## config.mk

```make
export PLATFORM = ihp-sg13g2
export DESIGN_NAME = piu_pchlist_buf_flat
export DESIGN_NICKNAME = d
export VERILOG_FILES = /design/src/rtl/piu_pchlist_buf_if.sv /design/src/rtl/piu_pchlist_buf.sv /design/src/flat_wrapper.sv
export SDC_FILE = /design/constraint.sdc
export NUM_CORES = 1
export LEC_CHECK = 0
export ABC_AREA = 1
export ABC_CLOCK_PERIOD_IN_PS = 1300
export BUFFER_PORTS_ARGS = -buffer_cell sg13g2_buf_1
export CORE_UTILIZATION = 45
export CTS_BUF_LIST = sg13g2_buf_2
export DETAILED_ROUTE_END_ITERATION = 10
export GPL_ROUTABILITY_DRIVEN = 0
export PLACE_DENSITY = 0.68
export SYNTH_ARGS = -nofsm -noshare
export SYNTH_HDL_FRONTEND = slang
export SYNTH_SLANG_ARGS = --single-unit
```

## constraint.sdc

```tcl
create_clock -name clk -period 1.3 [get_ports clk]
set_clock_uncertainty 0.05 [all_clocks]
set_input_delay 0.065 -clock clk [delete_from_list [all_inputs] [get_ports clk]]
set_output_delay 0.065 -clock clk [all_outputs]
set_load 0.03 [all_outputs]
```

## src/rtl/piu_pchlist_buf_if.sv

```systemverilog
// Write-beat channel and committed per-patch list bus between the instruction
// decoder (master) and the double-buffered patch list (slave).
interface piu_pchlist_buf_if #(
    parameter int NUM_PCH    = 16,
    parameter int PCHADDR_BW = 4,
    parameter int OPCODE_BW  = 4,
    parameter int LQADDR_BW  = 4
);
    logic                          wr_valid;
    logic                          wr_ready;
    logic [PCHADDR_BW-1:0]         wr_pchidx;
    logic [OPCODE_BW-1:0]          wr_opcode;
    logic [LQADDR_BW-1:0]          wr_mreg;
    logic [1:0]                    wr_pp;
    logic                          wr_last;
    logic [OPCODE_BW-1:0]          wr_inst_opcode;

    logic                          out_valid;
    logic                          out_ready;
    logic [NUM_PCH*OPCODE_BW-1:0]  pchop_list_reg0;
    logic [NUM_PCH*OPCODE_BW-1:0]  pchop_list_reg1;
    logic [NUM_PCH*LQADDR_BW-1:0]  pchmreg_list_reg0;
    logic [NUM_PCH*LQADDR_BW-1:0]  pchmreg_list_reg1;
    logic [NUM_PCH*2-1:0]          pchpp_list_reg0;
    logic [NUM_PCH*2-1:0]          pchpp_list_reg1;
    logic [OPCODE_BW-1:0]          opcode_reg;
    logic                          err_overflow;

    modport master (
        output wr_valid, wr_pchidx, wr_opcode, wr_mreg, wr_pp, wr_last, wr_inst_opcode, out_ready,
        input  wr_ready, out_valid, pchop_list_reg0, pchop_list_reg1, pchmreg_list_reg0,
               pchmreg_list_reg1, pchpp_list_reg0, pchpp_list_reg1, opcode_reg, err_overflow
    );

    modport slave (
        input  wr_valid, wr_pchidx, wr_opcode, wr_mreg, wr_pp, wr_last, wr_inst_opcode, out_ready,
        output wr_ready, out_valid, pchop_list_reg0, pchop_list_reg1, pchmreg_list_reg0,
               pchmreg_list_reg1, pchpp_list_reg0, pchpp_list_reg1, opcode_reg, err_overflow
    );
endinterface

```

## src/rtl/piu_pchlist_buf.sv

```systemverilog
// Double-buffered per-patch instruction list: beats build a two-slot-per-patch
// bank that is committed into a registered output bank on the instruction's last beat.
module piu_pchlist_buf #(
    parameter int NUM_PCH        = 16,
    parameter int PCHADDR_BW     = 4,
    parameter int OPCODE_BW      = 4,
    parameter int LQADDR_BW      = 4,
    parameter int INVALID_OPCODE = 0
) (
    input  logic              clk,
    input  logic              rst,
    piu_pchlist_buf_if.slave  bus
);
    localparam logic [OPCODE_BW-1:0] INV_OP = OPCODE_BW'(INVALID_OPCODE);

    typedef enum logic {S_FILL, S_PEND} state_t;

    typedef logic [NUM_PCH-1:0][OPCODE_BW-1:0] op_arr_t;
    typedef logic [NUM_PCH-1:0][LQADDR_BW-1:0] mreg_arr_t;
    typedef logic [NUM_PCH-1:0][1:0]           pp_arr_t;

    state_t                 state_q, state_d;
    logic [NUM_PCH-1:0][1:0] cnt_q, cnt_d, wcnt;
    op_arr_t                bop0_q, bop1_q, bop0_d, bop1_d, wop0, wop1;
    mreg_arr_t              bmreg0_q, bmreg1_q, bmreg0_d, bmreg1_d, wmreg0, wmreg1;
    pp_arr_t                bpp0_q, bpp1_q, bpp0_d, bpp1_d, wpp0, wpp1;
    op_arr_t                op0_q, op1_q, op0_d, op1_d;
    mreg_arr_t              mreg0_q, mreg1_q, mreg0_d, mreg1_d;
    pp_arr_t                pp0_q, pp1_q, pp0_d, pp1_d;
    logic [OPCODE_BW-1:0]   opcode_q, opcode_d, inst_op_q, inst_op_d, commit_op;
    logic                   out_valid_q, out_valid_d, err_q, err_d;
    logic                   wr_ready, accept, bank_free, commit, go_pend, ovf, idx_ok;

    generate
        if (NUM_PCH == (1 << PCHADDR_BW)) begin : g_idx_full
            assign idx_ok = 1'b1;
        end else begin : g_idx_chk
            assign idx_ok = {1'b0, bus.wr_pchidx} < (PCHADDR_BW+1)'(NUM_PCH);
        end
    endgenerate

    assign accept    = bus.wr_valid & wr_ready;
    assign bank_free = ~out_valid_q | bus.out_ready;
    assign go_pend   = accept & bus.wr_last & ~bank_free;

    // FSM: state register
    always_ff @(posedge clk) begin
        if (rst) state_q <= S_FILL;
        else     state_q <= state_d;
    end

    // FSM: next state
    always_comb begin
        state_d = state_q;
        case (state_q)
            S_FILL:  if (go_pend)   state_d = S_PEND;
            S_PEND:  if (bank_free) state_d = S_FILL;
            default: state_d = S_FILL;
        endcase
    end

    // FSM: outputs
    always_comb begin
        wr_ready  = 1'b0;
        commit    = 1'b0;
        commit_op = inst_op_q;
        case (state_q)
            S_FILL: begin
                wr_ready  = 1'b1;
                commit    = accept & bus.wr_last & bank_free;
                commit_op = bus.wr_inst_opcode;
            end
            S_PEND:  commit = bank_free;
            default: ;
        endcase
    end

    // Build bank with the current beat merged in; feeds both the bank and a bypass commit.
    always_comb begin
        wop0 = bop0_q;  wop1 = bop1_q;
        wmreg0 = bmreg0_q;  wmreg1 = bmreg1_q;
        wpp0 = bpp0_q;  wpp1 = bpp1_q;
        wcnt = cnt_q;
        ovf  = 1'b0;
        if (accept) begin
            if (!idx_ok) begin
                ovf = 1'b1;
            end else begin
                case (cnt_q[bus.wr_pchidx])
                    2'd0: begin
                        wop0[bus.wr_pchidx]   = bus.wr_opcode;
                        wmreg0[bus.wr_pchidx] = bus.wr_mreg;
                        wpp0[bus.wr_pchidx]   = bus.wr_pp;
                        wcnt[bus.wr_pchidx]   = 2'd1;
                    end
                    2'd1: begin
                        wop1[bus.wr_pchidx]   = bus.wr_opcode;
                        wmreg1[bus.wr_pchidx] = bus.wr_mreg;
                        wpp1[bus.wr_pchidx]   = bus.wr_pp;
                        wcnt[bus.wr_pchidx]   = 2'd2;
                    end
                    default: ovf = 1'b1;
                endcase
            end
        end
    end

    always_comb begin
        bop0_d = wop0;  bop1_d = wop1;
        bmreg0_d = wmreg0;  bmreg1_d = wmreg1;
        bpp0_d = wpp0;  bpp1_d = wpp1;
        cnt_d  = wcnt;
        op0_d = op0_q;  op1_d = op1_q;
        mreg0_d = mreg0_q;  mreg1_d = mreg1_q;
        pp0_d = pp0_q;  pp1_d = pp1_q;
        opcode_d    = opcode_q;
        out_valid_d = out_valid_q & ~bus.out_ready;
        inst_op_d   = go_pend ? bus.wr_inst_opcode : inst_op_q;
        err_d       = err_q | ovf;
        if (commit) begin
            op0_d = wop0;  op1_d = wop1;
            mreg0_d = wmreg0;  mreg1_d = wmreg1;
            pp0_d = wpp0;  pp1_d = wpp1;
            opcode_d    = commit_op;
            out_valid_d = 1'b1;
            bop0_d = {NUM_PCH{INV_OP}};  bop1_d = {NUM_PCH{INV_OP}};
            bmreg0_d = '0;  bmreg1_d = '0;
            bpp0_d = '0;  bpp1_d = '0;
            cnt_d  = '0;
        end
    end

    always_ff @(posedge clk) begin
        if (rst) begin
            bop0_q <= {NUM_PCH{INV_OP}};  bop1_q <= {NUM_PCH{INV_OP}};
            bmreg0_q <= '0;  bmreg1_q <= '0;
            bpp0_q <= '0;  bpp1_q <= '0;
            cnt_q  <= '0;
            op0_q <= {NUM_PCH{INV_OP}};  op1_q <= {NUM_PCH{INV_OP}};
            mreg0_q <= '0;  mreg1_q <= '0;
            pp0_q <= '0;  pp1_q <= '0;
            opcode_q    <= INV_OP;
            inst_op_q   <= INV_OP;
            out_valid_q <= 1'b0;
            err_q       <= 1'b0;
        end else begin
            bop0_q <= bop0_d;  bop1_q <= bop1_d;
            bmreg0_q <= bmreg0_d;  bmreg1_q <= bmreg1_d;
            bpp0_q <= bpp0_d;  bpp1_q <= bpp1_d;
            cnt_q  <= cnt_d;
            op0_q <= op0_d;  op1_q <= op1_d;
            mreg0_q <= mreg0_d;  mreg1_q <= mreg1_d;
            pp0_q <= pp0_d;  pp1_q <= pp1_d;
            opcode_q    <= opcode_d;
            inst_op_q   <= inst_op_d;
            out_valid_q <= out_valid_d;
            err_q       <= err_d;
        end
    end

    assign bus.wr_ready          = wr_ready;
    assign bus.out_valid         = out_valid_q;
    assign bus.pchop_list_reg0   = op0_q;
    assign bus.pchop_list_reg1   = op1_q;
    assign bus.pchmreg_list_reg0 = mreg0_q;
    assign bus.pchmreg_list_reg1 = mreg1_q;
    assign bus.pchpp_list_reg0   = pp0_q;
    assign bus.pchpp_list_reg1   = pp1_q;
    assign bus.opcode_reg        = opcode_q;
    assign bus.err_overflow      = err_q;
endmodule
```

## src/flat_wrapper.sv

```systemverilog
// flat-port wrapper written by rule: the top's interface ports become plain ports
module piu_pchlist_buf_flat 
#(
    parameter int NUM_PCH        = 16,
    parameter int PCHADDR_BW     = 4,
    parameter int OPCODE_BW      = 4,
    parameter int LQADDR_BW      = 4,
    parameter int INVALID_OPCODE = 0
)
  (clk, rst, bus_wr_valid, bus_wr_pchidx, bus_wr_opcode, bus_wr_mreg, bus_wr_pp, bus_wr_last, bus_wr_inst_opcode, bus_out_ready, bus_wr_ready, bus_out_valid, bus_pchop_list_reg0, bus_pchop_list_reg1, bus_pchmreg_list_reg0, bus_pchmreg_list_reg1, bus_pchpp_list_reg0, bus_pchpp_list_reg1, bus_opcode_reg, bus_err_overflow);
  piu_pchlist_buf_if #(.NUM_PCH(NUM_PCH), .PCHADDR_BW(PCHADDR_BW), .OPCODE_BW(OPCODE_BW), .LQADDR_BW(LQADDR_BW)) bus_i ();
  input  logic clk;
  input  logic rst;
  input wire logic [$bits(bus_i.wr_valid)-1:0] bus_wr_valid;
  input wire logic [$bits(bus_i.wr_pchidx)-1:0] bus_wr_pchidx;
  input wire logic [$bits(bus_i.wr_opcode)-1:0] bus_wr_opcode;
  input wire logic [$bits(bus_i.wr_mreg)-1:0] bus_wr_mreg;
  input wire logic [$bits(bus_i.wr_pp)-1:0] bus_wr_pp;
  input wire logic [$bits(bus_i.wr_last)-1:0] bus_wr_last;
  input wire logic [$bits(bus_i.wr_inst_opcode)-1:0] bus_wr_inst_opcode;
  input wire logic [$bits(bus_i.out_ready)-1:0] bus_out_ready;
  output wire logic [$bits(bus_i.wr_ready)-1:0] bus_wr_ready;
  output wire logic [$bits(bus_i.out_valid)-1:0] bus_out_valid;
  output wire logic [$bits(bus_i.pchop_list_reg0)-1:0] bus_pchop_list_reg0;
  output wire logic [$bits(bus_i.pchop_list_reg1)-1:0] bus_pchop_list_reg1;
  output wire logic [$bits(bus_i.pchmreg_list_reg0)-1:0] bus_pchmreg_list_reg0;
  output wire logic [$bits(bus_i.pchmreg_list_reg1)-1:0] bus_pchmreg_list_reg1;
  output wire logic [$bits(bus_i.pchpp_list_reg0)-1:0] bus_pchpp_list_reg0;
  output wire logic [$bits(bus_i.pchpp_list_reg1)-1:0] bus_pchpp_list_reg1;
  output wire logic [$bits(bus_i.opcode_reg)-1:0] bus_opcode_reg;
  output wire logic [$bits(bus_i.err_overflow)-1:0] bus_err_overflow;
  assign bus_i.wr_valid = bus_wr_valid;
  assign bus_i.wr_pchidx = bus_wr_pchidx;
  assign bus_i.wr_opcode = bus_wr_opcode;
  assign bus_i.wr_mreg = bus_wr_mreg;
  assign bus_i.wr_pp = bus_wr_pp;
  assign bus_i.wr_last = bus_wr_last;
  assign bus_i.wr_inst_opcode = bus_wr_inst_opcode;
  assign bus_i.out_ready = bus_out_ready;
  assign bus_wr_ready = bus_i.wr_ready;
  assign bus_out_valid = bus_i.out_valid;
  assign bus_pchop_list_reg0 = bus_i.pchop_list_reg0;
  assign bus_pchop_list_reg1 = bus_i.pchop_list_reg1;
  assign bus_pchmreg_list_reg0 = bus_i.pchmreg_list_reg0;
  assign bus_pchmreg_list_reg1 = bus_i.pchmreg_list_reg1;
  assign bus_pchpp_list_reg0 = bus_i.pchpp_list_reg0;
  assign bus_pchpp_list_reg1 = bus_i.pchpp_list_reg1;
  assign bus_opcode_reg = bus_i.opcode_reg;
  assign bus_err_overflow = bus_i.err_overflow;
  piu_pchlist_buf #(.NUM_PCH(NUM_PCH), .PCHADDR_BW(PCHADDR_BW), .OPCODE_BW(OPCODE_BW), .LQADDR_BW(LQADDR_BW), .INVALID_OPCODE(INVALID_OPCODE)) u_core (.clk(clk), .rst(rst), .bus(bus_i));
endmodule
```

==> results.py, run 1 <==
metrics = {
    "worst_hold_path": {
        "hold_class": "input pin to flop",
    },
    "routing": {
        "drt-total-wl_microns": 140000,
        "route.metal3.wl_microns": 64900,
        "highest_layer": "Metal5",
        "drcViolationCount": 0,
        "wl_metal2_microns": 72500,
        "drt-initial-drc-count": 1385,
        "ant_nets": 0,
        "dr_wl_metal4_microns": 2870,
        "wl_per_cell_microns": 26.6,
        "first_pass_iters": 5,
        "vias_per_cell": 5.15,
        "dr_total_vias": 27100,
    },
    "floorplanning": {
        "core-area_sq_um": 128000,
        "die_x_microns": 395,
        "rows": 94,
        "fp.dieH_microns": 395,
        "io_pins": 350,
        "tap_cells": 0,
        "die-area_sq_um": 156000,
        "initial_core_util": 0.457,
    },
    "synth": {
        "synth_warnings": 1,
        "ys.flop_type": "dfrbpq_1",
        "syn_avg_cell_area_sq_um": 17.9,
        "ys_seq_elements": 683,
        "synth_commonest_cells": "nand2_1 (801), dfrbpq_1 (683), nand3_1 (562)",
        "ys_types": 26,
        "yosys.area.top_type": "dfrbpq_1",
        "mappedNetlistArea_sq_um": 58400,
        "synth.top_cell.area_share": 0.573,
        "ys_top_cells_by_area": "dfrbpq_1 (57%), nand2_1 (9.9%), nand3_1 (8.7%), and3_1 (4.8%), nand2_2 (3.9%)",
        "synth_cells": 3264,
        "yosys.cell_count.top_type": "nand2_1",
        "seq_area_frac_synth": 0.573,
    },
    "place": {
        "io_buffers": 349,
        "dp.final_hpwl_microns": 107000,
        "placed_cells_incl_taps": 4799,
    },
    "cells_and_area": {
        "final_cells": 5268,
        "register_area_sq_um": 33500,
        "num_antenna_cells": 0,
        "nets": 5201,
        "multiInputGateArea_sq_um": 21500,
        "final.fill_count": 6676,
        "areaGrowthSynthToFinish_pct": 34.3,
        "drive_above_1_share": 0.236,
    },
    "timing": {
        "fin_hold_ws_ns": 0.137,
        "drv_fanout": 1,
        "relSlewSlack": 0.856,
        "finalCritPeriodShare": 1.30,
        "fin_tns_setup_ns": -162.00,
        "max_clock_freq_mhz": 591,
        "hold_viol_final": 0,
        "fin_ws_ns": -0.391,
        "rsz0062_at_grt": "true",
        "worstMarginPinSlew_ns": 0.361,
        "setup_violations": 675,
        "fin_crit_ns": 1.69,
        "final_max_slew_viol_count": 0,
    },
    "power_and_ir_drop": {
        "powerDensity_nw_per_um2": 506,
        "totalPowerFinal_mw": 39.7,
        "ir_worst_vdd_uv": 12500,
        "p_leak_nw": 3600,
    },
    "global_routing": {
        "grt_usage": 0.114,
        "grt_pass1_wl_microns": 206000,
        "grt_overflow": 0,
        "grt_max_degree": 17,
        "antenna_found_initial": 0,
        "grt_pass1_vias": 28000,
    },
    "clocking": {
        "numCtsBuffers": 216,
        "htree_levels": 5,
        "clk_path_buf_depth": 4,
        "path_clk_slew_ns": 0.07,
        "cts_tree": "built",
        "clk_latency_ns": 0.75,
        "cts_sinks": 683,
        "cts_root_buf": "buf_2",
    },
    "setup_path": {
        "crit_arrival_ns": 2.23,
        "crit_type": "flop to flop",
        "critPathLaunchType": "flop",
        "cp_max_fo": 8,
        "required_ns": 1.84,
        "endpoint_kind": "flop",
    },
    "flow_run": {
        "drv_cap": 0,
    },
    "outcome": {
        "violations": "max-fanout violations, negative setup slack",
        "outcome": "finished, violations left",
    },
}
## stage by stage
| stage | util | cell area [sq um] | setup WS (ns) |
|---|---|---|---|
| 4_1_cts | 0.606 | 77600 | -0.292 |
| 3_3_place_gp | 0.558 | 71400 | -0.441 |
| 6_report | 0.614 | 78500 | -0.391 |
| 5_1_grt | 0.614 | 78500 | -0.453 |
| 2_1_floorplan | - | 63400 | 0.00220 |
| 3_5_place_dp | 0.558 | 71400 | -0.489 |
## placed cells by master, fill, tap and decap left out
cell type      instances
a21oi_1              120
a21oi_2               18
and3_1               220
buf_1                775
buf_16                36
buf_2                339
buf_4                 73
buf_8                238
dfrbpq_1             673
dfrbpq_2              10
dlygate4sd3_1         46
inv_1                118
inv_16                 1
inv_2                 12
inv_4                  5
inv_8                  1
nand2_1              645
nand2_2              368
nand2b_1             135
nand2b_2              94
nand3_1              562
nor2_1                25
nor2_2                30
nor2b_1                3
nor2b_2               17
nor3_1                 3
nor3_2                 1
o21ai_1               17
tiehi                683
## worst max-delay path, cell delays in order (launching register included)
cell	delay [ns]
dfrbpq_2	0.21
nand3_1	0.05
nand2_2	0.06
nor2_2	0.07
nor2_2	0.04
nor2_2	0.08
nand2_2	0.12
buf_4	0.11
buf_8	0.08
nor2b_2	0.11
buf_8	0.12
nand2_2	0.08
buf_8	0.13
nand2b_2	0.05
nand3_1	0.14
nand2_1	0.06
## metal layers
metal	global-route usage	vias up
Metal3	0.194	532
Metal5	0	-
Metal2	0.266	12200
Metal4	0.000509	8
Metal1	-	14400
## cell type report
| class | count | share of cell area |
|---|---|---|
| sequential | 683 | 0.426 |
| clock buffer | 223 | 0.0258 |
| inverter | 52 | 0.00448 |
| clock inverter | 85 | 0.00617 |
| tie | 683 | 0.0631 |
| multi-input combinational | 2258 | 0.273 |
| timing repair buffer | 1284 | 0.200 |
## worst paths after layout
| path | start | slack, ns | depth (start not counted) | to |
|---|---|---|---|---|
| worst min-delay path | bus_wr_valid | 0.14 | 7 | u_core.bus.err_overflow |
| worst max register to register | u_core.cnt_q[29] | -0.39 | 15 | u_core.bus.pchmreg_list_reg0[43] |
| worst max-delay path | u_core.cnt_q[29] | -0.39 | 15 | u_core.bus.pchmreg_list_reg0[43] |
| worst min register to register | u_core.bus.err_overflow | 0.24 | 2 | u_core.bus.err_overflow |
## logic make-up (layout without fill, tap and decap cells)
kind of cell           Yosys count  in the layout  share of synthesized area
buffers and inverters          322           1644                     0.0724
AO/OA/AOI/OAI                  155            155                     0.0242
AND/OR/NAND/NOR               2103           2103                      0.331
flip-flops                     683            683                      0.573
other                            1            683                   0.000124
## power breakdown
| group | switching [mW] | internal, mW |
|---|---|---|
| Clock | 5.58 | 3.59 |
| Sequential | 0.0320 | 28.4 |
| Combinational | 1.26 | 0.883 |
| Total | 6.87 | 32.9 |
## timing repair
action	in CTS	in global routing
hold endpoints to repair	677	15
setup endpoints to repair	772	999
setup buffers	84	58
gates resized for setup	349	108
hold buffers	43	3
cloned	0	0
pin swaps	161	78
No activity file was read; power rests on OpenSTA's default activity.
==> run 2, diff against run 1 <==
BUFFER_PORTS_ARGS = -buffer_cell sg13g2_buf_2   (was -buffer_cell sg13g2_buf_1)
GPL_ROUTABILITY_DRIVEN = not set   (was 0)
RECOVER_POWER = 100   (was not set)
==> results.py, run 2 (synthesis results as in run 1) <==
metrics = {
    "setup_path": {
        "crit_top_cell": "buf_8",
        "critPathLaunchType": "flop",
        "path_delay_family": "simple AND/OR/NAND/NOR gates",
        "reg2reg_depth": 15,
        "crit_type": "flop to flop",
        "endpoint_kind": "flop",
        "cpPeakStageDelay_ns": 0.21,
        "required_ns": 1.83,
        "r2r_start": "u_core.cnt_q[3]",
        "cp_num_buf_inv": 4,
        "r2r_slack_ns": -0.38,
        "cp_max_fo": 7,
        "path_cells": "nand3_1 -> nand2_1 -> nor2_2 -> nor2b_2 -> nor2_2 -> nand2_2 -> buf_8 -> buf_1 -> nor2b_2 -> buf_8 -> nand2_2 -> buf_8 -> nand2b_2 -> nand3_1 -> nand2_1",
        "cpMaxStageDelayCell": "dfrbpq_1",
        "crit_arrival_ns": 2.21,
        "rr_endpoint": "u_core.bus.pchmreg_list_reg0[7]",
    },
    "timing": {
        "fin_hold_ws_ns": -0.0438,
        "fin_crit_ns": 1.68,
        "max_clock_freq_mhz": 595,
        "worstMarginPinSlew_ns": 0.369,
        "hold_viol_final": 6,
        "rsz0062_at_grt": "true",
        "drv_fanout": 1,
        "final_max_slew_viol_count": 0,
        "fin_ws_ns": -0.381,
        "finalCritPeriodShare": 1.29,
        "setup_violations": 672,
        "relSlewSlack": 0.853,
    },
    "global_routing": {
        "antenna_found_initial": 0,
        "grt_max_degree": 17,
        "grt_overflow": 0,
        "grt_pass1_vias": 28100,
        "grt_usage": 0.112,
        "grt_pass1_wl_microns": 203000,
    },
    "power_and_ir_drop": {
        "ir_worst_vdd_uv": 14600,
        "p_leak_nw": 3670,
        "powerDensity_nw_per_um2": 513,
    },
    "worst_hold_path": {
        "hold_class": "input pin to flop",
        "hold_end": "u_core.cnt_q[0]",
        "holdPathStages": 9,
        "worstHoldStart": "bus_wr_pchidx[2]",
    },
    "cells_and_area": {
        "areaGrowthSynthToFinish_pct": 31.9,
        "mostFrequentLayoutCells": "nand2_1 (761), buf_2 (686), tiehi (683)",
        "nets": 5162,
        "layout_commonest_cell": "nand2_1",
        "num_antenna_cells": 0,
        "final_area_sq_um": 77100,
        "final.fill_count": 6759,
        "drive_above_1_share": 0.264,
    },
    "floorplanning": {
        "core-area_sq_um": 128000,
        "initial_core_util": 0.457,
        "tap_cells": 0,
        "fp.dieH_microns": 395,
        "die-area_sq_um": 156000,
        "io_pins": 350,
        "die_x_microns": 395,
        "rows": 94,
    },
    "routing": {
        "wl_per_cell_microns": 26.4,
        "ant_nets": 0,
        "wl_metal2_microns": 70800,
        "drcViolationCount": 0,
        "dr_total_vias": 26900,
        "dr_wl_metal4_microns": 3400,
        "vias_per_cell": 5.15,
        "first_pass_iters": 5,
        "drt-initial-drc-count": 1275,
        "route.metal3.wl_microns": 63500,
        "drt-total-wl_microns": 138000,
    },
    "clocking": {
        "numCtsBuffers": 213,
        "path_clk_slew_ns": 0.06,
        "htree_levels": 5,
        "cts_root_buf": "buf_2",
        "clk_latency_ns": 0.76,
        "clk_path_buf_depth": 4,
        "cts_sinks": 683,
        "cts_tree": "built",
    },
    "place": {
        "place_area_sq_um": 71600,
        "post-place-ws_ns": -0.538,
        "io_buffers": 349,
        "dp.final_hpwl_microns": 106000,
        "gp_congestion": 0.530,
    },
    "flow_run": {
        "drv_cap": 0,
    },
    "outcome": {
        "outcome": "finished, violations left",
        "violations": "negative hold slack, max-fanout violations, negative setup slack",
    },
}
-- run 2: cell count changes in the layout (fill, tap and decap cells not counted), moves of 11 or more --
cell,delta
buf_2,+347
buf_1,-335
nand2_1,+116
nand2_2,-116
buf_8,-26
buf_16,-18
a21oi_1,+13
a21oi_2,-13
nor2_1,+13
nor2_2,-13
buf_4,-11
-- run 2: power by group --
part,internal [mW],switching (mW)
logic,0.818,1.21
clock network,3.49,5.55
registers,28.4,0.0327
-- run 2: metrics by stage --
stage	utilization	instances	power [mW]	TNS, ns
after floorplan	-	3946	29.9	0
after global placement	0.560	4781	30.7	-257.88
after detailed placement	0.560	4787	30.7	-269.46
after CTS	0.597	5195	39.4	-130.80
after global routing	0.602	5226	40.6	-259.00
final	0.602	5226	39.5	-159.25
-- run 2: how the worst max path moves through the flow --
stage / from / to / slack, ns / cells past startpoint
floorplan: bus_wr_pchidx[0] / u_core.bus.pchmreg_list_reg1[0] / 0.002 / 17
global placement: bus_wr_pchidx[0] / u_core.bus.pchmreg_list_reg0[11] / -0.55 / 17
detailed placement: bus_wr_pchidx[0] / u_core.bus.pchop_list_reg0[11] / -0.54 / 17
CTS: u_core.cnt_q[31] / u_core.bus.pchop_list_reg1[59] / -0.32 / 15
global route: u_core.cnt_q[31] / u_core.bus.pchop_list_reg0[31] / -0.48 / 14
finish: u_core.cnt_q[3] / u_core.bus.pchmreg_list_reg0[7] / -0.38 / 15
-- run 2: worst register-to-register path, delay by kind of cell, from the launching register on --
kind	cells	stage delay (ns)
AND/OR/NAND/NOR	11	0.83
buffers and inverters	4	0.42
flip-flops	1	0.21
-- run 2: repair_timing --
action / CTS / global route
gates resized for setup: 152 / 63
endpoints found under the setup margin: 691 / 999
hold buffers: 42 / 5
endpoints found under the hold margin: 683 / 40
pin swaps: 92 / 58
setup buffers: 73 / 34
-- run 2: layer usage --
layer / track usage / part of all wire
Metal4: 0.00190 / 0.025
Metal3: 0.191 / 0.46
Metal5: 0 / 0.00031
Metal2: 0.261 / 0.51
-- run 2: final cells by class --
| class | count | area [sq um] | area share |
|---|---|---|---|
| flip-flops and latches | 683 | 33500 | 0.434 |
| multi-input cells | 2258 | 20900 | 0.272 |
| repair buffers | 1248 | 14900 | 0.194 |
| tie cells | 683 | 4960 | 0.0643 |
| clock buffers | 217 | 1970 | 0.0255 |
| clock inverters | 85 | 475 | 0.00617 |
| inverters | 52 | 339 | 0.00440 |
==> run 3, diff against run 2 <==
SETUP_SLACK_MARGIN = 0.3   (was not set)
==> results.py, run 3 (synthesis results as in run 1) <==
metrics = {
    "setup_path": {
        "crit_type": "flop to flop",
        "cp_max_fo": 7,
        "required_ns": 1.84,
        "critPathLaunchType": "flop",
        "r2r_slack_ns": -0.37,
        "endpoint_kind": "flop",
        "crit_arrival_ns": 2.21,
        "reg2reg_depth": 19,
    },
    "place": {
        "io_buffers": 349,
        "dp.final_hpwl_microns": 107000,
        "gp_congestion": 0.515,
        "placed_cells_incl_taps": 4772,
        "place_area_sq_um": 71500,
        "post-place-ws_ns": -0.428,
    },
    "routing": {
        "dr_wl_metal4_microns": 3400,
        "wl_metal2_microns": 72300,
        "drcViolationCount": 0,
        "ant_nets": 0,
        "dr_total_vias": 27100,
        "drt-total-wl_microns": 140000,
        "wl_per_cell_microns": 26.7,
        "route.metal3.wl_microns": 63700,
        "vias_per_cell": 5.19,
        "first_pass_iters": 5,
        "drt-initial-drc-count": 1350,
    },
    "floorplanning": {
        "io_pins": 350,
        "rows": 94,
        "die-area_sq_um": 156000,
        "core-area_sq_um": 128000,
        "tap_cells": 0,
        "die_x_microns": 395,
        "fp.dieH_microns": 395,
        "initial_core_util": 0.457,
    },
    "outcome": {
        "violations": "negative hold slack, max-fanout violations, negative setup slack",
        "outcome": "finished, violations left",
    },
    "clocking": {
        "cts_root_buf": "buf_2",
        "clk_path_buf_depth": 4,
        "cts_sinks": 683,
        "clk_latency_ns": 0.76,
        "htree_levels": 5,
        "cts_tree": "built",
        "path_clk_slew_ns": 0.06,
        "numCtsBuffers": 216,
    },
    "timing": {
        "fin_ws_ns": -0.372,
        "max_clock_freq_mhz": 598,
        "setup_violations": 672,
        "fin_crit_ns": 1.67,
        "relSlewSlack": 0.859,
        "worstMarginPinSlew_ns": 0.355,
        "fin_hold_ws_ns": -0.425,
        "rsz0062_at_grt": "true",
        "hold_viol_final": 43,
        "final_max_slew_viol_count": 0,
        "finalCritPeriodShare": 1.29,
        "drv_fanout": 1,
    },
    "cells_and_area": {
        "num_antenna_cells": 0,
        "drive_above_1_share": 0.306,
        "final_cells": 5232,
        "register_area_sq_um": 33500,
        "nets": 5170,
        "mostFrequentLayoutCells": "buf_2 (691), tiehi (683), dfrbpq_1 (676)",
        "areaGrowthSynthToFinish_pct": 33.6,
        "final_core_util": 0.610,
        "multiInputGateArea_sq_um": 21700,
        "final_area_sq_um": 78100,
        "final.fill_count": 6696,
        "layout_commonest_cell": "buf_2",
    },
    "power_and_ir_drop": {
        "p_leak_nw": 3610,
        "ir_worst_vdd_uv": 12800,
        "powerDensity_nw_per_um2": 507,
    },
    "flow_run": {
        "drv_cap": 0,
    },
    "global_routing": {
        "grt_max_degree": 17,
        "grt_usage": 0.112,
        "grt_pass1_vias": 27900,
        "grt_overflow": 0,
        "grt_pass1_wl_microns": 203000,
        "antenna_found_initial": 0,
    },
    "worst_hold_path": {
        "hold_class": "input pin to flop",
        "holdPathStages": 4,
    },
}
==> run 3: critical path, stage by stage, from the launching register on <==
cell	delay (ns)
dfrbpq_1	0.20
inv_2	0.04
nor3_2	0.04
nor2_2	0.06
buf_1	0.07
buf_1	0.06
buf_1	0.07
buf_2	0.08
nand2_2	0.04
nand2_2	0.03
nand2_2	0.05
nor2_2	0.12
buf_1	0.10
nand3_1	0.09
buf_2	0.11
buf_8	0.10
nand2_2	0.04
nand2_2	0.07
nand2_2	0.04
nand2_2	0.04
==> run 3: area by class of cell <==
| class | count | share of cell area |
|---|---|---|
| tie | 683 | 0.0635 |
| timing repair buffer | 1253 | 0.193 |
| inverter | 52 | 0.00444 |
| clock buffer | 223 | 0.0259 |
| clock inverter | 80 | 0.00593 |
| multi-input combinational | 2258 | 0.278 |
| sequential | 683 | 0.429 |
==> run 3: path summary, 6_finish.rpt <==
path / start / to
min: bus_out_ready / u_core.state_q
max: u_core.cnt_q[9] / u_core.bus.pchmreg_list_reg1[40]
min reg2reg: u_core.bus.pchop_list_reg0[61] / u_core.bus.pchop_list_reg0[61]
max reg2reg: u_core.cnt_q[9] / u_core.bus.pchmreg_list_reg1[40]
==> run 3: repair_timing <==
item                                    4_1_cts  5_1_grt
endpoints found under the setup margin     1004     1007
gates resized for setup                     205      220
hold buffers                                 32        6
setup buffers                                62       57
pin swaps                                   129      123
endpoints found under the hold margin       668      540
==> run 3: layer usage <==
layer	part of all wire	vias to the layer above	global-route usage
Metal3	0.46	492	0.190
Metal1	-	14400	-
Metal2	0.52	12300	0.264
Metal5	0.00085	-	0
Metal4	0.024	12	0.00139
==> run 3: per-stage QoR <==
stage	setup TNS, ns	hold WS (ns)	power [mW]
detailed placement	-206.95	0.183	30.7
global route	-234.25	-0.584	40.8
floorplan	0	0.151	29.9
CTS	-120.56	-0.540	39.5
finish	-159.58	-0.425	39.6
global placement	-200.01	0.184	30.7
==> run 3: power breakdown <==
| group | switching, mW | total [mW] | internal [mW] |
|---|---|---|---|
| registers | 0.0322 | 28.4 | 28.4 |
| logic | 1.24 | 2.04 | 0.795 |
| clock network | 5.55 | 9.13 | 3.58 |
